$ cat src/rtl/bit_serial_adder_if.sv
// Handshake and operand/result bundle for bit_serial_adder.
// The sub request line exists only when SERIAL_SUB_EN is defined.
interface bit_serial_adder_if #(
  parameter int unsigned WIDTH = 8
);
  logic             start;
  logic [WIDTH-1:0] opA;
  logic [WIDTH-1:0] opB;
`ifdef SERIAL_SUB_EN
  logic             sub;
`endif
  logic             ready;
  logic             busy;
  logic             done;
  logic [WIDTH-1:0] result;
  logic             cout;
  logic             ovf;

  modport master (
`ifdef SERIAL_SUB_EN
    output sub,
`endif
    output start, opA, opB,
    input  ready, busy, done, result, cout, ovf
  );

  modport slave (
`ifdef SERIAL_SUB_EN
    input  sub,
`endif
    input  start, opA, opB,
    output ready, busy, done, result, cout, ovf
  );
endinterface

$ cat src/rtl/bit_serial_adder.sv
// LSB-first bit-serial adder around a single 1-bit full_adder cell.
// Define SERIAL_SUB_EN to add the sub request (A-B via inverted B and carry-in 1).
module full_adder (
  input  logic a,
  input  logic b,
  input  logic cin,
  output logic sum,
  output logic cout
);
  assign sum  = a ^ b ^ cin;
  assign cout = (a & b) | (a & cin) | (b & cin);
endmodule

module bit_serial_adder #(
  parameter int unsigned WIDTH = 8
) (
  input  logic               clk,
  input  logic               rst,
  bit_serial_adder_if.slave  bus
);
  localparam int unsigned CW = $clog2(WIDTH);
  localparam logic [CW-1:0] LAST = CW'(WIDTH - 1);

  typedef enum logic [1:0] {IDLE, RUN, DONE} state_t;

  state_t           state, state_nxt;
  logic [CW-1:0]    cnt;
  logic [WIDTH-1:0] a_sh, b_sh, r_sh;
  logic [WIDTH-1:0] result_q;
  logic             carry, cout_q, ovf_q, done_q;
  logic             fa_sum, fa_cout;
  logic             ready, accept, last, sub_in;

`ifdef SERIAL_SUB_EN
  assign sub_in = bus.sub;
`else
  assign sub_in = 1'b0;
`endif

  assign ready  = (state == IDLE) || (state == DONE);
  assign accept = bus.start && ready;
  assign last   = (cnt == LAST);

  full_adder u_fa (
    .a    (a_sh[0]),
    .b    (b_sh[0]),
    .cin  (carry),
    .sum  (fa_sum),
    .cout (fa_cout)
  );

  always_ff @(posedge clk) begin
    if (rst) state <= IDLE;
    else     state <= state_nxt;
  end

  always_comb begin
    state_nxt = state;
    case (state)
      IDLE:    if (bus.start) state_nxt = RUN;
      RUN:     if (last)      state_nxt = DONE;
      DONE:    state_nxt = bus.start ? RUN : IDLE;
      default: state_nxt = IDLE;
    endcase
  end

  always_ff @(posedge clk) begin
    if (rst) begin
      a_sh     <= '0;
      b_sh     <= '0;
      r_sh     <= '0;
      carry    <= 1'b0;
      cnt      <= '0;
      result_q <= '0;
      cout_q   <= 1'b0;
      ovf_q    <= 1'b0;
      done_q   <= 1'b0;
    end else begin
      done_q <= 1'b0;
      if (accept) begin
        a_sh  <= bus.opA;
        b_sh  <= sub_in ? ~bus.opB : bus.opB;
        r_sh  <= '0;
        carry <= sub_in;
        cnt   <= '0;
      end else if (state == RUN) begin
        a_sh  <= a_sh >> 1;
        b_sh  <= b_sh >> 1;
        r_sh  <= {fa_sum, r_sh[WIDTH-1:1]};
        carry <= fa_cout;
        cnt   <= cnt + 1'b1;
        // carry still holds the carry into the MSB on the final edge
        if (last) begin
          result_q <= {fa_sum, r_sh[WIDTH-1:1]};
          cout_q   <= fa_cout;
          ovf_q    <= carry ^ fa_cout;
          done_q   <= 1'b1;
        end
      end
    end
  end

  assign bus.ready  = ready;
  assign bus.busy   = (state == RUN);
  assign bus.done   = done_q;
  assign bus.result = result_q;
  assign bus.cout   = cout_q;
  assign bus.ovf    = ovf_q;
endmodule

$ cat src/flat_wrapper.sv
// flat-port wrapper written by rule: the top's interface ports become plain ports
module bit_serial_adder_flat 
#(
  parameter int unsigned WIDTH = 8
)
  (clk, rst, bus_start, bus_opA, bus_opB, bus_ready, bus_busy, bus_done, bus_result, bus_cout, bus_ovf);
  bit_serial_adder_if #(.WIDTH(WIDTH)) bus_i ();
  input  logic clk;
  input  logic rst;
  input wire logic [$bits(bus_i.start)-1:0] bus_start;
  input wire logic [$bits(bus_i.opA)-1:0] bus_opA;
  input wire logic [$bits(bus_i.opB)-1:0] bus_opB;
  output wire logic [$bits(bus_i.ready)-1:0] bus_ready;
  output wire logic [$bits(bus_i.busy)-1:0] bus_busy;
  output wire logic [$bits(bus_i.done)-1:0] bus_done;
  output wire logic [$bits(bus_i.result)-1:0] bus_result;
  output wire logic [$bits(bus_i.cout)-1:0] bus_cout;
  output wire logic [$bits(bus_i.ovf)-1:0] bus_ovf;
  assign bus_i.start = bus_start;
  assign bus_i.opA = bus_opA;
  assign bus_i.opB = bus_opB;
  assign bus_ready = bus_i.ready;
  assign bus_busy = bus_i.busy;
  assign bus_done = bus_i.done;
  assign bus_result = bus_i.result;
  assign bus_cout = bus_i.cout;
  assign bus_ovf = bus_i.ovf;
  bit_serial_adder #(.WIDTH(WIDTH)) u_core (.clk(clk), .rst(rst), .bus(bus_i));
endmodule
$ cat config.mk
export PLATFORM = ihp-sg13g2
export DESIGN_NAME = bit_serial_adder_flat
export DESIGN_NICKNAME = d
export VERILOG_FILES = /design/src/rtl/bit_serial_adder_if.sv /design/src/rtl/bit_serial_adder.sv /design/src/flat_wrapper.sv
export SDC_FILE = /design/constraint.sdc
export NUM_CORES = 1
export LEC_CHECK = 0
export BUFFER_PORTS_ARGS = -buffer_cell sg13g2_buf_2
export CORE_MARGIN = 25
export CORE_UTILIZATION = 29
export CTS_BUF_LIST = sg13g2_buf_8
export DETAILED_ROUTE_END_ITERATION = 10
export PLACE_DENSITY = 0.59
export SYNTH_ARGS = -nofsm -noshare
export SYNTH_HDL_FRONTEND = slang
export SYNTH_SLANG_ARGS = --single-unit
$ cat constraint.sdc
create_clock -name clk -period 0.8 [get_ports clk]
set_input_delay 0.04 -clock clk [delete_from_list [all_inputs] [get_ports clk]]
set_output_delay 0.04 -clock clk [all_outputs]
set_load 0.02 [all_outputs]
* After elaboration in Yosys (flattened, before gate mapping) *
Cells that the tools add are included.

operators by class
  equal/unequal tests = 5
  reductions and logical operators = 8
  bitwise operators = 10
  mux-type cells = 9
  add/subtract/negate cells = 1

operators with widths
  cell                 number
  $mux 8               4
  $pmux 2 s3           1
  $mux 2               2
  $add 3x1->3 const B  1
  $and 1x1->1          3
  $eq 3x3->1 const B   1
  $reduce_and 3->1     1
  $reduce_or 3->1      1
  $xor 1x1->1          3
  $eq 2x1->1 const B   1
  $eq 2x2->1 const B   1
  $logic_not 2->1      1
  $mux 1               2
  $ne 2x1->1 const B   1
  $ne 2x2->1 const B   1
  $not 1->1            2
  $or 1x1->1           2
  $reduce_and 2->1     1
  $reduce_bool 2->1    1
  $reduce_or 2->1      1
  $logic_and 1x1->1    1
  $logic_or 1x1->1     1

storage, ports and cells
  register bits after elaboration = 41
  word-level logic and storage cells = 43
  output and inout port bits = 13

* Logic depth before layout (Yosys ltp) *
Gate-level depths: netlist (run 1).

  word-level depth = 5
  depth in mapped cells = 7

* Cells and area by module *
From an unflattened synthesis (run 1), not the netlist that was laid out.

unflattened totals
  cells, all modules = 200
  area, all modules = 3607.0 µm²

modules (own cells, without submodules)
  module            area an instance (µm²)  cells each  times used  seq. area each (µm²)
  bit_serial_adder  3554.3                  195         1           1959.6
  full_adder        52.6                    5           1           0.0

* Least setup slack after synthesis (run 1) *
OpenSTA, ideal clock, no wires.

  path type = register -> register
  start point = register u_core.cnt[0]
  end point = register u_core.result_q[0], in the netlist u_core.bus.result[0]
  setup slack = -0.005 ns
  data required time = 0.670 ns
  buffers on the path = 1
  data arrival time = 0.675 ns
  stages on the path, launching flop included = 6
  cell sequence = dfrbpq_1 > nand3_1 > or2_2 > buf_8 > nand2_2 > a21oi_2

between the ends
  longest elaborated chain between the ends = 2

ends and longest elaborated chain
  what                        line                    text
  start: declaration          bit_serial_adder.sv:27  logic [CW-1:0] cnt;
  start signal: assignment    bit_serial_adder.sv:91  cnt <= cnt + 1'b1;
  $eq 3x3->1                  bit_serial_adder.sv:42  assign last = (cnt == LAST);
  $reduce_and 3->1 (no line)  n/a
  end signal: assignment      bit_serial_adder.sv:94  result_q <= {fa_sum, r_sh[WIDTH-1:1]};
  end: declaration            bit_serial_adder.sv:29  logic [WIDTH-1:0] result_q;

Every way passes these cells.
A chain may end at the register's enable or synchronous reset.

* Worst setup path in the final report (run 1) *
  start point = register u_core.state[1]
  end point = register u_core.result_q[1], in the netlist u_core.bus.result[1]

between the ends
  longest elaborated chain between the ends = 5
  elaborated cells between the ends (all ways) = 7
  those cells by class = eq/ne (2); bitwise (1); reduce/logical (4)

ends and longest elaborated chain
  what                                           line                    text
  start: declaration                             bit_serial_adder.sv:26  state_t state, state_nxt;
  start signal: assignment                       bit_serial_adder.sv:54  else state <= state_nxt;
  $eq 2x2->1 or $logic_not 2->1 (tied branches)  bit_serial_adder.sv:40  assign ready = (state == IDLE) || (state == DONE);
  $logic_or 1x1->1                               bit_serial_adder.sv:40
  $logic_and 1x1->1                              bit_serial_adder.sv:41  assign accept = bus.start && ready;
  $not 1->1 (no line)                            n/a
  $reduce_and 3->1 (no line) (*)                 n/a

Mark *: on every way between the ends. The rest lies on a longest branch, timed or not.

==> results of run 1 <==
cell usage in the layout (no fill, tap or decap), types with 2 or more instances in the layout:
cell type,Yosys,final
sg13g2_tiehi,1,40
sg13g2_nand2b_2,2,2
sg13g2_nand2_1,30,23
sg13g2_a21oi_2,7,12
sg13g2_and2_1,7,7
sg13g2_nand2b_1,4,4
sg13g2_xor2_1,2,2
sg13g2_inv_1,1,7
sg13g2_nor2_2,2,5
sg13g2_buf_16,0,2
sg13g2_nor3_1,8,7
sg13g2_xnor2_1,3,3
sg13g2_o21ai_1,3,3
sg13g2_dfrbpq_2,0,3
sg13g2_buf_2,4,36
sg13g2_a221oi_1,7,7
sg13g2_nor4_2,0,3
sg13g2_nor2_1,34,31
sg13g2_a22oi_1,2,2
sg13g2_nand2_2,7,14
sg13g2_nand3_1,2,2
sg13g2_nor4_1,6,3
sg13g2_buf_8,4,18
sg13g2_buf_1,3,18
sg13g2_dfrbpq_1,40,37
sg13g2_a21oi_1,14,9
sg13g2_buf_4,1,2
metrics by stage:
stage | area (um^2) | setup TNS, ps | instances | hold WS [ps]
final | 4770 | -844 | 309 | 40.2
after global routing | 4770 | -2220 | 309 | 27.6
after CTS | 4580 | -886 | 305 | 30.6
after detailed placement | 4200 | -1900 | 287 | 218
after global placement | 4200 | -1630 | 287 | 207
after floorplan | 3780 | 0 | 238 | 141
per-layer routing:
layer | routed length (um) | share of wire | GRT usage | up-vias
Metal2 | 3750 | 0.58 | 0.0892 | 634
Metal1 | - | - | - | 881
Metal5 | 0 | 0 | 0 | -
Metal4 | 48 | 0.0074 | 0 | 0
Metal3 | 2650 | 0.41 | 0.0548 | 17
repair_timing:
action | in CTS | in global routing
setup buffers | 2 | 4
cloned | 0 | 0
setup endpoints to repair | 37 | 41
gates resized for setup | 15 | 26
pin swaps | 11 | 7
how the worst max path moves through the flow:
| stage | cells after the start | slack, ps | from | endpoint |
|---|---|---|---|---|
| 2_1_floorplan | 5 | 3 | u_core.cnt[0] | u_core.bus.result[6] |
| 3_3_place_gp | 5 | -110 | u_core.state[0] | u_core.a_sh[2] |
| 3_5_place_dp | 5 | -130 | u_core.state[0] | u_core.a_sh[2] |
| 4_1_cts | 6 | -60 | u_core.state[1] | u_core.bus.result[5] |
| 5_1_grt | 6 | -110 | u_core.state[1] | u_core.bus.result[5] |
| 6_report | 6 | -60 | u_core.state[1] | u_core.bus.result[1] |
worst register-to-register path: cells and delay by family (launching register included):
kind | cells | stage delay, ps
and+or+nand+nor | 3 | 330
buffers and inverters | 2 | 210
DFF | 1 | 160
AOI/OAI and AO/OA | 1 | 50
final cells by class:
type | count | area, um^2
timing repair buffer | 67 | 789
clock inverter | 7 | 38.1
tie | 40 | 290
multi-input combinational | 144 | 1450
fill | 713 | 6760
sequential | 40 | 1970
clock buffer | 9 | 212
inverter | 2 | 25.4
Yosys cell counts:
library cell,count
sg13g2_a21o_1,1
sg13g2_a21oi_1,14
sg13g2_a21oi_2,7
sg13g2_a221oi_1,7
sg13g2_a22oi_1,2
sg13g2_and2_1,7
sg13g2_buf_1,3
sg13g2_buf_2,4
sg13g2_buf_4,1
sg13g2_buf_8,4
sg13g2_dfrbpq_1,40
sg13g2_inv_1,1
sg13g2_inv_4,1
sg13g2_nand2_1,30
sg13g2_nand2_2,7
sg13g2_nand2b_1,4
sg13g2_nand2b_2,2
sg13g2_nand3_1,2
sg13g2_nand3b_1,1
sg13g2_nor2_1,34
sg13g2_nor2_2,2
sg13g2_nor2b_1,1
sg13g2_nor3_1,8
sg13g2_nor4_1,6
sg13g2_o21ai_1,3
sg13g2_or2_2,1
sg13g2_tiehi,1
sg13g2_xnor2_1,3
sg13g2_xor2_1,2
sequential cells by signal, summed over array words and instances, names as in the netlist:
register,flops
u_core.a_sh,8
u_core.b_sh,8
u_core.bus.result,8
u_core.r_sh,7
u_core.cnt,3
u_core.state,2
u_core.bus.cout,1
u_core.bus.done,1
u_core.bus.ovf,1
u_core.carry,1
cells by family after synthesis:
kind of cell | count (synthesis)
xor+xnor | 5
compound gates | 34
other cells | 1
flops | 40
buf+inv | 14
simple gates | 105
report_power, final:
part	switching, W	internal (W)
Sequential	0.0000300	0.00281
Combinational	0.000207	0.000197
Clock	0.000554	0.000852
==> results by group, run 1 <==
Outcome
  • Status: complete, but fails checks
  • Violated checks: setup timing

Die
  • Core region area: 11500 um^2
  • # IOs: 32
  • Tap cell count: 0
  • Area of the die: 25500 um^2
  • Effective utilization at floorplan: 0.303
  • Die extent in x: 160 um
  • Die span in y: 160 um
  • Std-Cell Rows: 28

Timing
  • Highest achievable clock rate: 1160 MHz
  • Post-Route Skew: 4.14 ps
  • Final hold violation count: 0
  • Post-route worst setup slack: -60.7 ps
  • Setup repair after global routing missed its margin: true
  • Number of max-fanout violations in the final report: 0
  • Max Slew Vio Count: 0
  • Tcrit/Tclk final: 1.08
  • Relative max-transition margin: 0.941
  • Setup violations, final: 21
  • Min Clock Period, post-route: 861 ps
  • Transition time at the pin with the least slew margin: 147 ps

Worst setup path
  • Cell family contributing the most delay on the critical path: simple AND/OR/NAND/NOR gates
  • Data arrival time of the critical path: 910 ps
  • Endpoint of the worst-slack reg-to-reg timing path: u_core.bus.result[1]
  • Total buffers and inverters traversed by the critical path: 2
  • Crit path max-delay cell type: sg13g2_or2_2
  • Required arrival time at the worst endpoint: 850 ps
  • Library cell appearing most often on the critical path: sg13g2_buf_8
  • Number of cells traversed by the worst register-to-register path: 6
  • Peak per-stage delay on the critical path: 170 ps
  • List of cells traversed by the critical path: nand2b_2 -> buf_8 -> or2_2 -> buf_8 -> nand2_2 -> a21oi_2
  • Max Fanout on Critical Path: 8
  • Category of the worst setup path capture point: flip-flop
  • Register-to-register setup slack: -60 ps
  • Class of the most critical setup path: flip-flop to flip-flop
  • Critical R2R Launch: u_core.state[1]
  • Setup crit start kind: flip-flop

Yosys
  • Main combinational cell family by area after synthesis: simple AND/OR/NAND/NOR gates
  • Mean area per synthesized cell: 17.6 um^2
  • Dominant cell type by area after synthesis: sg13g2_dfrbpq_1
  • Count of mapped cells out of synthesis: 199
  • Synth warn: 1
  • Post-synthesis cell area: 3490 um^2
  • Parity-gate share of the synthesized area counting xor and xnor cells: 0.0208
  • Simple-Gate Fraction of Synth Area: 0.252
  • Top cell type's share of synthesized area: 0.561
  • Post-synthesis compound-gate area fraction: 0.112
  • Fraction of the yosys area taken by sequential cells: 0.561
  • Fraction of synthesized area in multiplexers: 0
  • Cell variety after synth: 29
  • Biggest area contributors in the synthesized netlist: sg13g2_dfrbpq_1, sg13g2_nor2_1, sg13g2_nand2_1, sg13g2_a21oi_1, sg13g2_a21oi_2
  • Count of state elements after synthesis: 40

Hold path
  • Hold Path Origin: bus_opA[7]
  • Worst Hold Endpoint: u_core.a_sh[7]
  • Worst min-delay path category: input pin to flip-flop
  • Worst hold stages: 3

Route
  • Number of violations reported at the end of detailed-routing iteration 0: 85
  • Antenna viol nets, final: 0
  • Average wire per cell in the routed design: 20.9 um
  • Via count normalized by instance count: 4.96
  • Router iterations before antenna repair: 4
  • Vias after detailed routing: 1532
  • Final wirelength: 6450 um
  • Count of unresolved DRC violations after routing: 0

Power and ir drop
  • Pwr Total: 0.00465 W
  • Power density relative to cell area: 974 nW/um^2
  • IR Drop Worst-Case VDD: 22.5 mV
  • Static Leakage: 449 nW

Clocking
  • Clock buffer count from CTS: 9
  • Clock slew at reported path FFs: 30 ps
  • Total number of clock tree sinks: 40
  • Latest clock arrival within the worst-skew pair: 170 ps
  • Hold_buf cts: 0
  • Clock tree from TritonCTS: done
  • Root Driver: sg13g2_buf_8
  • Maximum number of buffers from clock root to sink: 2
  • H-tree lvl count: 3

Layout
  • Layout Utilization: 0.414
  • Share of cells above drive strength 1: 0.330
  • Final layout net count: 323
  • Area growth from synthesis to final layout: 36.6%
  • Antenna cells: 0

GRT
  • Total Routing Usage GR: 0.0351
  • Number of antenna violations at the first check in global routing: 0
  • Maximum number of pins on one net before global-route repair: 9
  • Vias in the first global route: 1615
  • Grt ovf: 0
  • Global-route wire length before repair: 10000 um

Run
  • Max_cap viols: 0

Place
  • DP Worst Slack: -135 ps
  • DP Wirelength: 4740 um
  • GP Congestion: 0.461
  • Buffers added on ports: 31
No activity file was read; power rests on OpenSTA's default activity.
==> inputs of run 2 (changes only) <==
CORE_UTILIZATION = 57   (was 29)
PLACE_DENSITY = 0.93   (was 0.59)
clock period = 0.9 ns   (was 0.8 ns; I/O delays follow)
==> run 2 against run 1 <==
  * The run still ends with setup timing unresolved
  * Sequential power fell by 11%
  * Clock-buffer cell count is the same
  * Critical path depth is the same
  * Critical path type unchanged
==> results by group, run 2 (same netlist as run 1, synthesis figures left out) <==
Worst setup path
  • Category of the worst setup path capture point: flip-flop
  • Class of the most critical setup path: flip-flop to flip-flop
  • Required arrival time at the worst endpoint: 940 ps
  • List of cells traversed by the critical path: nand2b_2 -> buf_2 -> nor2_2 -> buf_8 -> nand2_2 -> a21oi_2
  • Number of cells traversed by the worst register-to-register path: 6
  • Peak per-stage delay on the critical path: 180 ps
  • Data arrival time of the critical path: 960 ps
  • Crit path max-delay cell type: sg13g2_dfrbpq_1
  • Max Fanout on Critical Path: 8
  • Total buffers and inverters traversed by the critical path: 2
  • Stages on the worst setup path: 6
  • Setup crit start kind: flip-flop
  • Cell family contributing the most delay on the critical path: simple AND/OR/NAND/NOR gates

Timing
  • Setup violations, final: 1
  • Transition time at the pin with the least slew margin: 243 ps
  • Max Slew Vio Count: 0
  • Post-route worst setup slack: -21.8 ps
  • Setup repair after global routing missed its margin: true
  • Number of max-fanout violations in the final report: 0
  • Tcrit/Tclk final: 1.02
  • Post-Route Skew: 3.17 ps
  • Highest achievable clock rate: 1080 MHz
  • Min Clock Period, post-route: 922 ps
  • Final hold violation count: 0
  • Minimum hold slack: 51.0 ps
  • Relative max-transition margin: 0.903

Power and ir drop
  • Proportion of total power due to net switching: 0.160
  • Net switching power of the design: 0.000640 W
  • Logic gate share of total power: 0.071
  • Cell internal pwr: 0.00335 W
  • Static Leakage: 122 nW
  • Clk network pwr share: 0.294
  • Power density relative to cell area: 903 nW/um^2
  • Relative contribution of sequential cells to total power: 0.635
  • IR Drop Worst-Case VDD: 6.63 mV
  • Pwr Total: 0.00399 W

Run
  • Max_cap viols: 0

Route
  • Count of unresolved DRC violations after routing: 0
  • Router iterations before antenna repair: 4
  • Vias after detailed routing: 1574
  • Final wirelength: 6570 um
  • Average wire per cell in the routed design: 22.8 um
  • Number of violations reported at the end of detailed-routing iteration 0: 100
  • Antenna viol nets, final: 0
  • Via count normalized by instance count: 5.47

Die
  • Tap cell count: 0
  • Std-Cell Rows: 20
  • Die span in y: 128 um
  • Area of the die: 16500 um^2
  • Core region area: 5880 um^2
  • # IOs: 32
  • Die extent in x: 128 um
  • Effective utilization at floorplan: 0.594

GRT
  • Maximum number of pins on one net before global-route repair: 9
  • Global-route wire length before repair: 10400 um
  • Number of antenna violations at the first check in global routing: 0
  • Total Routing Usage GR: 0.0581
  • Grt ovf: 0
  • Vias in the first global route: 1601

Clocking
  • Clock slew at reported path FFs: 30 ps
  • Clock buffer count from CTS: 9
  • H-tree lvl count: 3
  • Root Driver: sg13g2_buf_8
  • Maximum number of buffers from clock root to sink: 2
  • Total number of clock tree sinks: 40
  • Clock tree from TritonCTS: done
  • Hold_buf cts: 0
  • Latest clock arrival within the worst-skew pair: 170 ps

Layout
  • Area growth from synthesis to final layout: 26.3%
  • Most frequent cells in the layout: sg13g2_tiehi, sg13g2_dfrbpq_1, sg13g2_buf_2
  • Antenna cells: 0
  • Commonest non-fill, non-tap cell in the layout: sg13g2_tiehi
  • Final layout net count: 309
  • Layout Utilization: 0.751
  • Share of cells above drive strength 1: 0.299
  • Final standard cell count with taps included and fillers excluded: 288

Place
  • GP Congestion: 0.490
  • DP Worst Slack: -83.1 ps
  • Buffers added on ports: 31
  • DP Wirelength: 4980 um
  • Placed cells: 278

Outcome
  • Violated checks: setup timing
  • Status: complete, but fails checks

Hold path
  • Worst hold stages: 3
  • Worst min-delay path category: input pin to flip-flop
## run 2: what timing repair did
| item | 4_1_cts | 5_1_grt |
|---|---|---|
| resized for setup | 4 | 20 |
| setup buffers | 1 | 0 |
| pin swaps | 0 | 4 |
| endpoints found under the setup margin | 20 | 30 |
## run 2: final timing paths
| kind | start | endpoint | slack [ps] |
|---|---|---|---|
| max | u_core.state[1] | u_core.bus.result[5] | -20 |
| min | bus_opA[7] | u_core.a_sh[7] | 50 |
| max reg2reg | u_core.state[1] | u_core.bus.result[5] | -20 |
| min reg2reg | u_core.bus.result[2] | u_core.bus.result[2] | 300 |
## run 2: final cells by class
cell class	instances	area [um^2]
Clock buffer	9	212
Tie cell	40	290
Sequential cell	40	1970
Multi-Input combinational cell	144	1390
Timing Repair Buffer	53	537
Fill cell	245	1460
Inverter	2	16.3
## run 2: metal layers
metal	vias up	wire (um)	GRT usage
Metal1	846	-	-
Metal2	685	4030	0.170
Metal3	43	2340	0.0740
Metal4	0	211	0
Metal5	-	0	0
## run 2: power groups by stage
stage,combinational [W],clock [W],sequential [W]
after floorplan,0.000192,0,0.00254
after global placement,0.000243,0,0.00254
after detailed placement,0.000257,0,0.00255
after CTS,0.000264,0.00118,0.00253
after global routing,0.000315,0.00126,0.00253
final,0.000284,0.00117,0.00253
## run 2: worst reg2reg max path: stages, from the launching register on
cell	delay, ps
sg13g2_dfrbpq_1	180
sg13g2_nand2b_2	160
sg13g2_buf_2	120
sg13g2_nor2_2	80
sg13g2_buf_8	110
sg13g2_nand2_2	60
sg13g2_a21oi_2	80
## run 2: through the flow
stage | setup TNS, ps | area [um^2]
floorplan | 0 | 3780
global route | -78.5 | 4410
global placement | 0 | 4090
finish | -21.8 | 4410
CTS | 0 | 4320
detailed placement | -332 | 4090
